`config.mk`:
```
export PLATFORM = asap7
export DESIGN_NAME = seq_det_ctrl_flat
export DESIGN_NICKNAME = d
export VERILOG_FILES = /design/src/rtl/seq_det_pkg.sv /design/src/rtl/seq_det_ctrl_if.sv /design/src/rtl/seq_match_core.sv /design/src/rtl/seq_det_ctrl.sv /design/src/flat_wrapper.sv
export SDC_FILE = /design/constraint.sdc
export NUM_CORES = 1
export LEC_CHECK = 0
export CAP_MARGIN = 0
export CORE_UTILIZATION = 45
export CORNER = WC
export CTS_CLUSTER_SIZE = 16
export DETAILED_ROUTE_END_ITERATION = 8
export DONT_BUFFER_PORTS = 1
export GPL_TIMING_DRIVEN = 0
export PLACE_DENSITY = 0.63
export SLEW_MARGIN = 20
export SYNTH_ARGS = -nofsm -noshare
export SYNTH_HDL_FRONTEND = slang
export SYNTH_SLANG_ARGS = --single-unit
```
`constraint.sdc`:
```
# times in ps, capacitances in fF
create_clock -name clk -period 740 [get_ports clk]
set_input_delay 74 -clock clk [delete_from_list [all_inputs] [get_ports clk]]
set_output_delay 74 -clock clk [all_outputs]
set_load 0.5 [all_outputs]
```
`src/rtl/seq_det_pkg.sv`:
```
// Shared types and defaults for the serial pattern detector.
package seq_det_pkg;

  localparam int MAX_LEN_DEF = 8;
  localparam int CNT_W_DEF   = 8;

  typedef enum logic [1:0] {
    ST_IDLE = 2'd0,
    ST_RUN  = 2'd1,
    ST_DONE = 2'd2
  } state_e;

  function automatic logic len_legal(input logic [3:0] len, input int max_len);
    return (len != 4'd0) && (int'(len) <= max_len);
  endfunction

endpackage

```
`src/rtl/seq_det_ctrl_if.sv`:
```
// Control/data bundle between a requester (master) and the detector (slave).
interface seq_det_ctrl_if #(
  parameter int MAX_LEN = 8,
  parameter int CNT_W   = 8
);
  logic               start;
  logic               abort;
  logic [MAX_LEN-1:0] pat;
  logic [3:0]         len;
  logic [CNT_W-1:0]   target;
  logic               x;
  logic               x_valid;
  logic               z;
  logic               busy;
  logic               done;
  logic               err;
  logic [CNT_W-1:0]   match_cnt;

  modport master (
    output start, abort, pat, len, target, x, x_valid,
    input  z, busy, done, err, match_cnt
  );

  modport slave (
    input  start, abort, pat, len, target, x, x_valid,
    output z, busy, done, err, match_cnt
  );
endinterface

```
`src/rtl/seq_match_core.sv`:
```
// History shift register, fill counter and length-masked compare against the
// incoming bit; hit is a same-cycle result when en is high.
module seq_match_core #(
  parameter int MAX_LEN = 8
) (
  input  logic               clk,
  input  logic               reset,
  input  logic               clear,
  input  logic               en,
  input  logic               x,
  input  logic [MAX_LEN-1:0] pat,
  input  logic [3:0]         len,
  output logic               hit
);
  localparam int FW = $clog2(MAX_LEN + 1);

  logic [MAX_LEN-1:0] hist_q, hist_d;
  logic [FW-1:0]      fill_q, fill_d;
  logic [MAX_LEN-1:0] window;
  logic [MAX_LEN-1:0] mask;

  // NOTE: every signal assigned in always_comb gets a default first so no latch is inferred.
  always_comb begin
    window = {hist_q[MAX_LEN-2:0], x};
    mask   = '0;
    for (int i = 0; i < MAX_LEN; i++) mask[i] = (i < int'(len));
    hit    = en && ((int'(fill_q) + 1) >= int'(len)) && (((window ^ pat) & mask) == '0);

    hist_d = hist_q;
    fill_d = fill_q;
    if (clear) begin
      hist_d = '0;
      fill_d = '0;
    end else if (en) begin
      hist_d = window;
      if (fill_q != FW'(MAX_LEN)) fill_d = fill_q + FW'(1);
    end
  end

  // NOTE: sequential state uses non-blocking assignments so all flops update together.
  always_ff @(posedge clk or negedge reset) begin
    if (!reset) begin
      hist_q <= '0;
      fill_q <= '0;
    end else begin
      hist_q <= hist_d;
      fill_q <= fill_d;
    end
  end

endmodule

```
`src/rtl/seq_det_ctrl.sv`:
```
// Run controller for the serial pattern detector: config latch, FSM, match
// counter and start/err/done handshake around seq_match_core.
module seq_det_ctrl
  import seq_det_pkg::*;
#(
  parameter int MAX_LEN = MAX_LEN_DEF,
  parameter int CNT_W   = CNT_W_DEF
) (
  input  logic           clk,
  input  logic           reset,
  seq_det_ctrl_if.slave  bus
);
  state_e             state_q, state_d;
  logic [MAX_LEN-1:0] pat_q, pat_d;
  logic [3:0]         len_q, len_d;
  logic [CNT_W-1:0]   target_q, target_d;
  logic [CNT_W-1:0]   cnt_q, cnt_d;
  logic               err_q, err_d;

  logic accept, shift_en, hit, reach;

  assign accept   = (state_q == ST_IDLE) && bus.start && len_legal(bus.len, MAX_LEN);
  assign shift_en = (state_q == ST_RUN) && bus.x_valid;
  assign reach    = hit && (target_q != '0) && ((cnt_q + CNT_W'(1)) == target_q);

  seq_match_core #(.MAX_LEN(MAX_LEN)) u_core (
    .clk   (clk),
    .reset (reset),
    .clear (accept),
    .en    (shift_en),
    .x     (bus.x),
    .pat   (pat_q),
    .len   (len_q),
    .hit   (hit)
  );

  always_ff @(posedge clk or negedge reset) begin
    if (!reset) state_q <= ST_IDLE;
    else        state_q <= state_d;
  end

  // Abort wins over a target-reaching match in the same cycle.
  always_comb begin
    state_d = state_q;
    unique case (state_q)
      ST_IDLE: if (accept) state_d = ST_RUN;
      ST_RUN: begin
        if (bus.abort)  state_d = ST_IDLE;
        else if (reach) state_d = ST_DONE;
      end
      ST_DONE: state_d = ST_IDLE;
      default: state_d = ST_IDLE;
    endcase
  end

  always_comb begin
    bus.z         = hit;
    bus.busy      = (state_q == ST_RUN);
    bus.done      = (state_q == ST_DONE);
    bus.err       = err_q;
    bus.match_cnt = cnt_q;
  end

  always_comb begin
    pat_d    = pat_q;
    len_d    = len_q;
    target_d = target_q;
    cnt_d    = cnt_q;
    err_d    = (state_q == ST_IDLE) && bus.start && !len_legal(bus.len, MAX_LEN);
    if (accept) begin
      pat_d    = bus.pat;
      len_d    = bus.len;
      target_d = bus.target;
      cnt_d    = '0;
    end else if (hit && !bus.abort && (cnt_q != '1)) begin
      cnt_d = cnt_q + CNT_W'(1);
    end
  end

  always_ff @(posedge clk or negedge reset) begin
    if (!reset) begin
      pat_q    <= '0;
      len_q    <= '0;
      target_q <= '0;
      cnt_q    <= '0;
      err_q    <= 1'b0;
    end else begin
      pat_q    <= pat_d;
      len_q    <= len_d;
      target_q <= target_d;
      cnt_q    <= cnt_d;
      err_q    <= err_d;
    end
  end

endmodule

```
`src/flat_wrapper.sv`:
```
// flat-port wrapper written by rule: the top's interface ports become plain ports
module seq_det_ctrl_flat import seq_det_pkg::*;
#(
  parameter int MAX_LEN = MAX_LEN_DEF,
  parameter int CNT_W   = CNT_W_DEF
)
  (clk, reset, bus_start, bus_abort, bus_pat, bus_len, bus_target, bus_x, bus_x_valid, bus_z, bus_busy, bus_done, bus_err, bus_match_cnt);
  seq_det_ctrl_if #(.MAX_LEN(MAX_LEN), .CNT_W(CNT_W)) bus_i ();
  input  logic clk;
  input  logic reset;
  input wire logic [$bits(bus_i.start)-1:0] bus_start;
  input wire logic [$bits(bus_i.abort)-1:0] bus_abort;
  input wire logic [$bits(bus_i.pat)-1:0] bus_pat;
  input wire logic [$bits(bus_i.len)-1:0] bus_len;
  input wire logic [$bits(bus_i.target)-1:0] bus_target;
  input wire logic [$bits(bus_i.x)-1:0] bus_x;
  input wire logic [$bits(bus_i.x_valid)-1:0] bus_x_valid;
  output wire logic [$bits(bus_i.z)-1:0] bus_z;
  output wire logic [$bits(bus_i.busy)-1:0] bus_busy;
  output wire logic [$bits(bus_i.done)-1:0] bus_done;
  output wire logic [$bits(bus_i.err)-1:0] bus_err;
  output wire logic [$bits(bus_i.match_cnt)-1:0] bus_match_cnt;
  assign bus_i.start = bus_start;
  assign bus_i.abort = bus_abort;
  assign bus_i.pat = bus_pat;
  assign bus_i.len = bus_len;
  assign bus_i.target = bus_target;
  assign bus_i.x = bus_x;
  assign bus_i.x_valid = bus_x_valid;
  assign bus_z = bus_i.z;
  assign bus_busy = bus_i.busy;
  assign bus_done = bus_i.done;
  assign bus_err = bus_i.err;
  assign bus_match_cnt = bus_i.match_cnt;
  seq_det_ctrl #(.MAX_LEN(MAX_LEN), .CNT_W(CNT_W)) u_core (.clk(clk), .reset(reset), .bus(bus_i));
endmodule
```
==> results of run 1 <==
## final cells by class
| cell class | instances | area, um2 | area share [%] |
|---|---|---|---|
| flip-flops and latches | 42 | 15.9 | 36.1 |
| well taps | 66 | 1.92 | 4.37 |
| multi-input cells | 177 | 19.0 | 43.1 |
| tie cells | 42 | 1.84 | 4.17 |
| inverters | 25 | 1.09 | 2.48 |
| clock inverters | 2 | 0.160 | 0.364 |
| repair buffers | 25 | 1.90 | 4.30 |
| clock buffers | 6 | 0.437 | 0.993 |
| plain buffers | 21 | 1.81 | 4.10 |
## per-stage QoR
step	hold slack, ps	power (mW)
3_3_place_gp	47.1	0.132
2_1_floorplan	45.8	0.125
4_1_cts	2.02	0.160
5_1_grt	0.468	0.166
3_5_place_dp	47.0	0.132
6_report	5.59	0.160
## sequential cells by signal, indices dropped and copies added, names as in the netlist
name	flops
u_core.len_q	4
u_core.u_core.fill_q	4
u_core.u_core.hist_q	7
u_core.state_q	2
u_core.bus.match_cnt	8
u_core.pat_q	8
u_core.target_q	8
u_core.bus.err	1
## power by group
part           switching [mW]  total, mW  internal, mW
Combinational          0.0281     0.0678        0.0394
Clock                  0.0179     0.0254       0.00753
Sequential             0.0118     0.0665        0.0547
## final timing paths
path                                                           from                                   to  slack (ps)  cells after the start
worst max register to register  u_core.bus.match_cnt[1]$_DFFE_PN0P_  u_core.bus.match_cnt[3]$_DFFE_PN0P_         208                      9
worst min register to register       u_core.target_q[0]$_DFFE_PN0P_       u_core.target_q[0]$_DFFE_PN0P_         107                      2
min in group clk                                      bus_target[5]       u_core.target_q[5]$_DFFE_PN0P_           7                      2
worst min-delay path                                          reset  u_core.u_core.hist_q[4]$_DFFE_PN0P_           6                      2
worst max-delay path                  u_core.state_q[0]$_DFFE_PN0P_                                bus_z         176                      6
max in group asynchronous                                     reset        u_core.state_q[1]$_DFFE_PN0P_         688                      2
## logic make-up after synthesis
kind of cell              synth area share [%]
buffers and inverters                     7.67
and+or+nand+nor                           22.0
AOI/OAI and AO/OA                         20.9
xor gates and xnor gates                  7.24
DFF                                       42.1
other                                    0.116
## layout by cell type, fill, tap and decap left out, types with 2 or more instances in the layout
cell          n
AO32x1        4
OAI21x1       4
OR4x1         2
OR5x1         2
OA21x2        9
XOR2x2        3
TIEHIx1      42
AOI211x1      2
OR2x2         5
AO21x1       30
BUFx2        44
AND4x1        7
AND5x1        2
OA211x2      12
BUFx6f        4
BUFx3         4
AO31x2        2
NAND2x1      15
AND2x2       12
NOR2x1       19
XNOR2x2      13
NOR3x1        3
OR3x1         9
AOI21x1       3
INVx1        25
AND3x1       12
DFFASRHQNx1  42
## Yosys cell counts (all sizes together)
master,count
AND2,12
XNOR2,14
TIEHI,1
NOR3,3
OA31,1
OR3,9
AO221,1
NOR2,19
AOI211,2
NAND3,1
AND4,7
AO211,1
AO21,30
AO31,2
AOI21,3
DFFASRHQN,42
OAI21,4
INV,25
BUF,21
XOR2,3
OA21,9
AOI22,1
AO32,4
AND3,12
AND5,2
OR4,2
OR5,2
NAND2,15
OR2,5
AO22,1
OA211,12
## critical path, stage by stage, from the launching register on
cell and delay (ps):
DFFASRHQNx1 118, INVx1 33, AND3x1 41, BUFx2 54, AND5x1 77, OA21x2 46
AND2x2 36
## routing by layer
| metal | part of all wire, % | up-vias | global-route usage [%] |
|---|---|---|---|
| M1 | - | 1009 | - |
| M5 | 3.3 | 0 | 1.85 |
| M4 | 7.5 | 29 | 2.18 |
| M6 | 0 | 0 | 0 |
| M7 | 0 | - | 0 |
| M2 | 41 | 1501 | 17.0 |
| M3 | 48 | 135 | 15.0 |
==> metrics.cfg, run 1 <==
[cells_and_area]
n_fill_cell=463
layoutNonFillerInstCount=406
area_delta_synth_final_pct=16.4
design_area_um2=44.1
antenna_cells=0
layout-drive-gt1-share_pct=32.9
final_util_pct=54.2
fin_nets=365

[placed_design]
hpwl_um=537
dp_slack_ps=223
portBuffers=0
place_congestion=0.567
dp.cells=373
place_area_um2=41.6

[die]
dieArea_um2=125
ios=38
row_count=33
die_x_um=11.2
core_um2=81.3
die_h_um=11.2
initial_core_util_pct=46.5

[synth]
syn_area_um2=37.9
synth_cell_type_count=34
yosysTopAreaCellShare_pct=42.1
synth_top_cell_by_area=DFFASRHQNx1
netlist_instances=266
ys_ff_latch=42
ys_seq_area_share_pct=42.1
synth_area_per_cell_um2=0.142
yosys_warnings=1
synth_area_leaders=DFFASRHQNx1, AO21x1, XNOR2x2

[global_routing]
grt_pass1_wl_um=1180
grt.total_usage_pct=7.40
first_global_vias=2489
grt_max_degree=43
gr-total-overflow=0

[setup_path]
cp-end-kind=output pin
worstPathMaxFanout=10
crit_required_ps=666
start_kind=register
crit_type=reg -> out
cp_data_arrival_time_ps=490

[timing]
fin_crit_ps=564
rsz0062_at_grt=false
fmax_mhz=1770
finClkSkew_ps=10.5
tightest_slew_ps=125
tns_ps=0
relSlewSlack_pct=61.0
fin_ws_ps=176
fin_crit_sh_pct=76.3
setup_viol_count_final=0
report.final.slew_viol_count=0
finalHoldViolCount=0

[clock_network]
cts_inserted_buffers=5
htreeDepth=2
cts_tree=built
clock_latency_ps=84
clk_path_buf_depth=2
clk_pin_slew_ps=64
cts_hold_buf=23
cts_root_buffer=BUFx2
cts.sinks=42
cts_setup_buffers=0

[routing]
first_pass_iters=4
drc=0
m2_length_um=301
first_iter_violations=46
wl_um=738
ant_nets=0
wl_per_cell_um=1.82
m4_length_um=55
via_per_inst=6.59
dr_wl_m3_um=357
via_count=2674

[power_and_ir_drop]
leakage_nw=410
powerDensity_mw_per_mm2=3620
vdd_ir_drop_max_uv=1010

[hold_path]
hold_path_class=in -> async

[outcome]
outcome=finished, final reports clean

[flow_run]
max-cap-violations=0

No activity file was read; power rests on OpenSTA's default activity.
==> inputs of run 2 (changes only) <==
==> constraint.sdc (replaced) <==
# times in ps, capacitances in fF
create_clock -name clk -period 525 [get_ports clk]
set_input_delay 52.5 -clock clk [delete_from_list [all_inputs] [get_ports clk]]
set_output_delay 52.5 -clock clk [all_outputs]
set_load 0.5 [all_outputs]
==> run 2 against run 1 <==
  * Highest routed layer unchanged
  * Non-clock buffer count increased by 34
  * Register-to-register slack lost 200 ps
  * Critical path type is now reg -> reg
  * Total power grew 48%
  * Largest cell class unchanged
  * Cell count grew 8.4%
  * Critical endpoint is now u_core.bus.match_cnt[5]$_DFFE_PN0P_
==> metrics.cfg, run 2 (synthesis gave the netlist of run 1 again) <==
[cells_and_area]
final_util_pct=57.5  ; was 54.2%
layout_common_cells=BUFx2, DFFASRHQNx1, TIEHIx1  ; unchanged
layout-drive-gt1-share_pct=39.3  ; was 32.9%
design_area_um2=46.8  ; was 44.1 um2
antenna_cells=0  ; unchanged
area_delta_synth_final_pct=23.6  ; was 16.4%
n_fill_cell=466  ; was 463
fin_nets=399  ; was 365
seqCellArea_um2=15.9  ; unchanged
final_common_cell=BUFx2  ; unchanged
multiInputGateArea_um2=19.0  ; unchanged

[outcome]
outcome=finished, final reports clean  ; unchanged

[die]
die_x_um=11.2  ; unchanged
ios=38  ; unchanged
die_h_um=11.2  ; unchanged
row_count=33  ; unchanged
dieArea_um2=125  ; unchanged
initial_core_util_pct=46.5  ; unchanged
core_um2=81.3  ; unchanged

[timing]
tightest_slew_ps=123  ; was 125 ps
setup_viol_count_final=0  ; unchanged
fin_crit_sh_pct=98.0
fmax_mhz=1940
fin_ws_ps=10.4  ; was 176 ps
finalHoldViolCount=0  ; unchanged
rsz0062_at_grt=true  ; was false
finClkSkew_ps=10.2  ; was 10.5 ps
fin_crit_ps=515
relSlewSlack_pct=61.5  ; was 61.0%
report.final.slew_viol_count=0  ; unchanged

[flow_run]
max-cap-violations=0  ; unchanged

[routing]
via_per_inst=6.29  ; was 6.59
via_count=2766  ; was 2674
ant_nets=0  ; unchanged
wl_per_cell_um=1.72  ; was 1.82 um
m2_length_um=293  ; was 301 um
dr_wl_m3_um=370  ; was 357 um
drc=0  ; unchanged
first_pass_iters=4  ; unchanged
wl_um=757  ; was 738 um
m4_length_um=69  ; was 55 um
first_iter_violations=46  ; unchanged

[power_and_ir_drop]
power_mw=0.236  ; was 0.160 mW
vdd_ir_drop_max_uv=1420  ; was 1010 uV
powerDensity_mw_per_mm2=5040  ; was 3620 mW/mm2
leakage_nw=457  ; was 410 nW

[clock_network]
cts_tree=built  ; unchanged
cts_root_buffer=BUFx2  ; unchanged
cts.sinks=42  ; unchanged
cts_inserted_buffers=5  ; unchanged
clock_latency_ps=84  ; about the same
clk_path_buf_depth=2  ; unchanged
clk_pin_slew_ps=65  ; was 64 ps
htreeDepth=2  ; unchanged

[setup_path]
worst_r2r_path_depth=8  ; was 9
r2r_start=u_core.bus.match_cnt[2]$_DFFE_PN0P_  ; was u_core.bus.match_cnt[1]$_DFFE_PN0P_
crit_required_ps=583  ; was 666 ps
r2r_slack_ps=10  ; was 208 ps
crit_type=reg -> reg  ; was reg -> out
cp-end-kind=register  ; was output pin
cp_data_arrival_time_ps=573  ; was 490 ps
start_kind=register  ; unchanged
worstPathMaxFanout=7  ; was 10
r2r_end=u_core.bus.match_cnt[5]$_DFFE_PN0P_  ; was u_core.bus.match_cnt[3]$_DFFE_PN0P_

[placed_design]
portBuffers=0  ; unchanged
place_area_um2=41.6  ; unchanged
place_congestion=0.567  ; unchanged
hpwl_um=537  ; unchanged
dp_slack_ps=8.13  ; was 223 ps

[global_routing]
first_global_vias=2623  ; was 2489
gr-total-overflow=0  ; unchanged
grt_max_degree=43  ; unchanged
grt_pass1_wl_um=1210  ; was 1180 um
grt.total_usage_pct=7.58  ; was 7.40%

[hold_path]
hold_path_class=in -> async  ; unchanged

run 2: changes by cell type in the layout (fill, tap and decap cells not counted), sizes merged:
cell	previous run	this run
BUF	52	86
run 2: what timing repair did:
item / in CTS / in global routing
hold endpoints to repair: 65 / 6
endpoints found under the setup margin: 5 / 5
pin swaps: 1 / 3
hold buffers: 42 / 6
setup buffers: 2 / 10
run 2: layout make-up:
class                      instances  area share [%]
inverter                          25            2.37
tie                               42            3.93
tap                               66            4.11
clock inverter                     2           0.343
sequential                        42            34.0
buffer                            20            3.83
clock buffer                       6           0.935
multi-input combinational        177            40.6
timing repair buffer              60            9.85
run 2: worst max-delay path: stages, from the launching register on:
cell and delay [ps]:
DFFASRHQNx1 123, OR5x1 81, BUFx6f 34, OR4x1 71, NAND2x1 25, AO211x2 43, OA21x2 43, AO32x1 42
BUFx3 25
run 2: through the flow:
| step | hold WS (ps) | std cells | setup TNS, ps |
|---|---|---|---|
| after floorplan | 24.3 | 307 | 0 |
| after global placement | 25.6 | 373 | 0 |
| after detailed placement | 25.5 | 373 | 0 |
| after CTS | 0.329 | 425 | 0 |
| after global routing | 1.08 | 440 | -9.96 |
| final | 4.53 | 440 | 0 |
run 2: layer usage:
| layer | vias up | share of wire, % | global-route usage (%) |
|---|---|---|---|
| M7 | - | 0 | 0 |
| M6 | 0 | 0 | 0 |
| M5 | 0 | 2.9 | 1.85 |
| M4 | 24 | 9.1 | 2.24 |
| M3 | 144 | 49 | 15.6 |
| M2 | 1521 | 39 | 17.2 |
| M1 | 1077 | - | - |
run 2: worst max-delay path by stage:
stage / start / to / slack [ps] / depth (start not counted)
global route: u_core.bus.match_cnt[0]$_DFFE_PN0P_ / u_core.bus.match_cnt[2]$_DFFE_PN0P_ / -5 / 9
floorplan: u_core.bus.match_cnt[1]$_DFFE_PN0P_ / u_core.bus.match_cnt[2]$_DFFE_PN0P_ / 30 / 9
CTS: u_core.bus.match_cnt[0]$_DFFE_PN0P_ / u_core.bus.match_cnt[3]$_DFFE_PN0P_ / 0.4 / 9
global placement: u_core.bus.match_cnt[1]$_DFFE_PN0P_ / u_core.bus.match_cnt[2]$_DFFE_PN0P_ / 6 / 9
finish: u_core.bus.match_cnt[2]$_DFFE_PN0P_ / u_core.bus.match_cnt[5]$_DFFE_PN0P_ / 10 / 8
detailed placement: u_core.bus.match_cnt[1]$_DFFE_PN0P_ / u_core.bus.match_cnt[3]$_DFFE_PN0P_ / 8 / 9
run 2: report_power, final:
part | internal, mW | switching [mW] | leakage [nW]
Combinational | 0.0639 | 0.0422 | 359
Clock | 0.0106 | 0.0252 | 8.13
Sequential | 0.0771 | 0.0166 | 90.1
Total | 0.152 | 0.0840 | 457
==> inputs of run 3 (changes only) <==
--- a/config.mk
+++ b/config.mk
@@ -5,6 +5,7 @@
 export SDC_FILE = /design/constraint.sdc
 export NUM_CORES = 1
 export LEC_CHECK = 0
+export ABC_CLOCK_PERIOD_IN_PS = 453
 export CAP_MARGIN = 0
 export CORE_UTILIZATION = 45
 export CORNER = WC
@@ -12,7 +13,6 @@
 export DETAILED_ROUTE_END_ITERATION = 8
 export DONT_BUFFER_PORTS = 1
 export GPL_TIMING_DRIVEN = 0
-export PLACE_DENSITY = 0.63
 export SLEW_MARGIN = 20
 export SYNTH_ARGS = -nofsm -noshare
 export SYNTH_HDL_FRONTEND = slang
==> constraint.sdc (replaced) <==
# times in ps, capacitances in fF
create_clock -name clk -period 453 [get_ports clk]
set_input_delay 45.3 -clock clk [delete_from_list [all_inputs] [get_ports clk]]
set_output_delay 45.3 -clock clk [all_outputs]
set_load 0.5 [all_outputs]
==> run 3 against run 2 <==
  * The flow now finishes with violations (setup timing)
  * Core utilization rose by 3.2 points
  * Die area stayed put
  * Fmax is 8.3% higher
  * Flip-flop and latch count did not move
  * Global-route usage increased by 0.23 points
  * Critical endpoint is now u_core.state_q[1]$_DFFE_PN0P_
  * Non-clock buffer count grew 23
  * Cell count increased by 5.2%
  * Wire length increased by 3.3%
==> metrics.cfg, run 3 (synthesis gave the netlist of run 1 again) <==
[setup_path]
crit_required_ps=517  ; was 583 ps
worst_r2r_path_depth=7  ; was 8
r2r_end=u_core.state_q[1]$_DFFE_PN0P_  ; was u_core.bus.match_cnt[5]$_DFFE_PN0P_
worstPathMaxFanout=3  ; was 7
cp-end-kind=register  ; unchanged
r2r_slack_ps=-22  ; was 10 ps
start_kind=register  ; unchanged
r2r_start=u_core.bus.match_cnt[0]$_DFFE_PN0P_  ; was u_core.bus.match_cnt[2]$_DFFE_PN0P_
cp_data_arrival_time_ps=539  ; was 573 ps
crit_type=reg -> reg  ; unchanged

[timing]
finClkSkew_ps=9.85  ; was 10.2 ps
tns_ps=-69.3  ; was 0 ps
report.final.slew_viol_count=0  ; unchanged
tightest_slew_ps=130  ; was 123 ps
finalHoldViolCount=0  ; unchanged
fin_crit_ps=475  ; was 515 ps
fin_ws_ps=-22.3  ; was 10.4 ps
fmax_mhz=2100  ; was 1940 MHz
relSlewSlack_pct=59.3  ; was 61.5%
fin_crit_sh_pct=105  ; was 98.0%
setup_viol_count_final=6  ; was 0
rsz0062_at_grt=true  ; unchanged

[global_routing]
gr-total-overflow=0  ; unchanged
first_global_vias=2629  ; was 2623
grt_pass1_wl_um=1240  ; was 1210 um
grt_max_degree=43  ; unchanged
grt.total_usage_pct=7.81  ; was 7.58%

[hold_path]
hold_depth=3
hold_end=u_core.target_q[1]$_DFFE_PN0P_
worstHoldStart=bus_target[1]
hold_path_class=in -> reg  ; was in -> async

[clock_network]
clk_path_buf_depth=2  ; unchanged
htreeDepth=2  ; unchanged
cts_tree=built  ; unchanged
clock_latency_ps=83  ; was 84 ps
cts_root_buffer=BUFx2  ; unchanged
clk_pin_slew_ps=63  ; was 65 ps
cts.sinks=42  ; unchanged
cts_inserted_buffers=5  ; unchanged

[power_and_ir_drop]
power_mw=0.302  ; was 0.236 mW
leakage_nw=498  ; was 457 nW
powerDensity_mw_per_mm2=6120  ; was 5040 mW/mm2
vdd_ir_drop_max_uv=1880  ; was 1420 uV

[die]
dieArea_um2=125  ; unchanged
die_h_um=11.2  ; unchanged
core_um2=81.3  ; unchanged
initial_core_util_pct=46.5  ; unchanged
die_x_um=11.2  ; unchanged
ios=38  ; unchanged
row_count=33  ; unchanged

[placed_design]
portBuffers=0  ; unchanged
place_congestion=0.556  ; was 0.567
dp_slack_ps=-65.1  ; was 8.13 ps
hpwl_um=525  ; was 537 um

[routing]
ant_nets=0  ; unchanged
drc=0  ; unchanged
wl_um=782  ; was 757 um
first_iter_violations=51  ; was 46
via_per_inst=6.20  ; was 6.29
via_count=2871  ; was 2766
first_pass_iters=3  ; was 4
wl_per_cell_um=1.69  ; was 1.72 um

[cells_and_area]
layout_common_cells=BUFx2, DFFASRHQNx1, TIEHIx1  ; unchanged
final_common_cell=BUFx2  ; unchanged
antenna_cells=0  ; unchanged
area_delta_synth_final_pct=30.4  ; was 23.6%
layout-drive-gt1-share_pct=43.6  ; was 39.3%
fin_nets=422  ; was 399

[outcome]
violations=setup timing
outcome=complete, but fails checks  ; was finished, final reports clean

[flow_run]
max-cap-violations=0  ; unchanged

-- run 3: per-layer routing --
metal | global-route usage, % | vias to the layer above | routed length [um]
M1 | - | 1123 | -
M2 | 18.4 | 1591 | 327
M3 | 15.7 | 135 | 374
M4 | 2.27 | 22 | 56
M5 | 1.72 | 0 | 24
M6 | 0 | 0 | 0
M7 | 0 | - | 0
-- run 3: where the power goes --
| part | leakage, nW | internal, mW | switching, mW |
|---|---|---|---|
| Combinational | 394 | 0.0854 | 0.0573 |
| Sequential | 90.1 | 0.0893 | 0.0164 |
| Clock | 14.3 | 0.0242 | 0.0288 |
| Total | 498 | 0.199 | 0.102 |
-- run 3: layout make-up --
type / count / area (um2)
fillers: 440 / 32.0
multi-input cells: 177 / 19.5
flip-flops and latches: 42 / 15.9
repair buffers: 89 / 7.06
well taps: 66 / 1.92
tie cells: 42 / 1.84
inverters: 25 / 1.12
plain buffers: 14 / 1.11
clock buffers: 7 / 0.773
clock inverters: 1 / 0.0729
-- run 3: per-stage QoR --
| stage | hold slack [ps] | cell area, um2 | cells | utilization, % |
|---|---|---|---|---|
| finish | 4.44 | 49.4 | 463 | 60.7 |
| CTS | 2.14 | 48.9 | 456 | 60.2 |
| floorplan | 17.1 | 39.9 | 307 | - |
| global route | 0.564 | 49.4 | 463 | 60.7 |
| detailed placement | 18.1 | 41.8 | 373 | 51.4 |
| global placement | 18.5 | 41.8 | 373 | 51.4 |
-- run 3: critical path, cell delays in order, from the launching register on --
cell	delay [ps]
DFFASRHQNx1	120
OR5x1	93
BUFx6f	39
XNOR2x1	15
OA211x2	39
OA211x2	41
AND5x2	61
AND4x1	47
-- run 3: what timing repair did --
| item | in CTS | in global routing |
|---|---|---|
| hold buffers | 47 | 5 |
| endpoints found under the hold margin | 67 | 5 |
| pin swaps | 16 | 6 |
| setup buffers | 32 | 5 |
| setup endpoints to repair | 9 | 16 |
-- run 3: worst max-delay path by stage --
stage | end | depth (start not counted) | from | slack (ps)
floorplan | u_core.bus.match_cnt[2]$_DFFE_PN0P_ | 9 | u_core.bus.match_cnt[1]$_DFFE_PN0P_ | -38
detailed placement | u_core.bus.match_cnt[5]$_DFFE_PN0P_ | 9 | u_core.bus.match_cnt[1]$_DFFE_PN0P_ | -65
global route | u_core.state_q[1]$_DFFE_PN0P_ | 7 | u_core.bus.match_cnt[0]$_DFFE_PN0P_ | -32
CTS | u_core.state_q[1]$_DFFE_PN0P_ | 9 | u_core.bus.match_cnt[0]$_DFFE_PN0P_ | -36
finish | u_core.state_q[1]$_DFFE_PN0P_ | 7 | u_core.bus.match_cnt[0]$_DFFE_PN0P_ | -22
global placement | u_core.bus.match_cnt[3]$_DFFE_PN0P_ | 9 | u_core.bus.match_cnt[1]$_DFFE_PN0P_ | -67
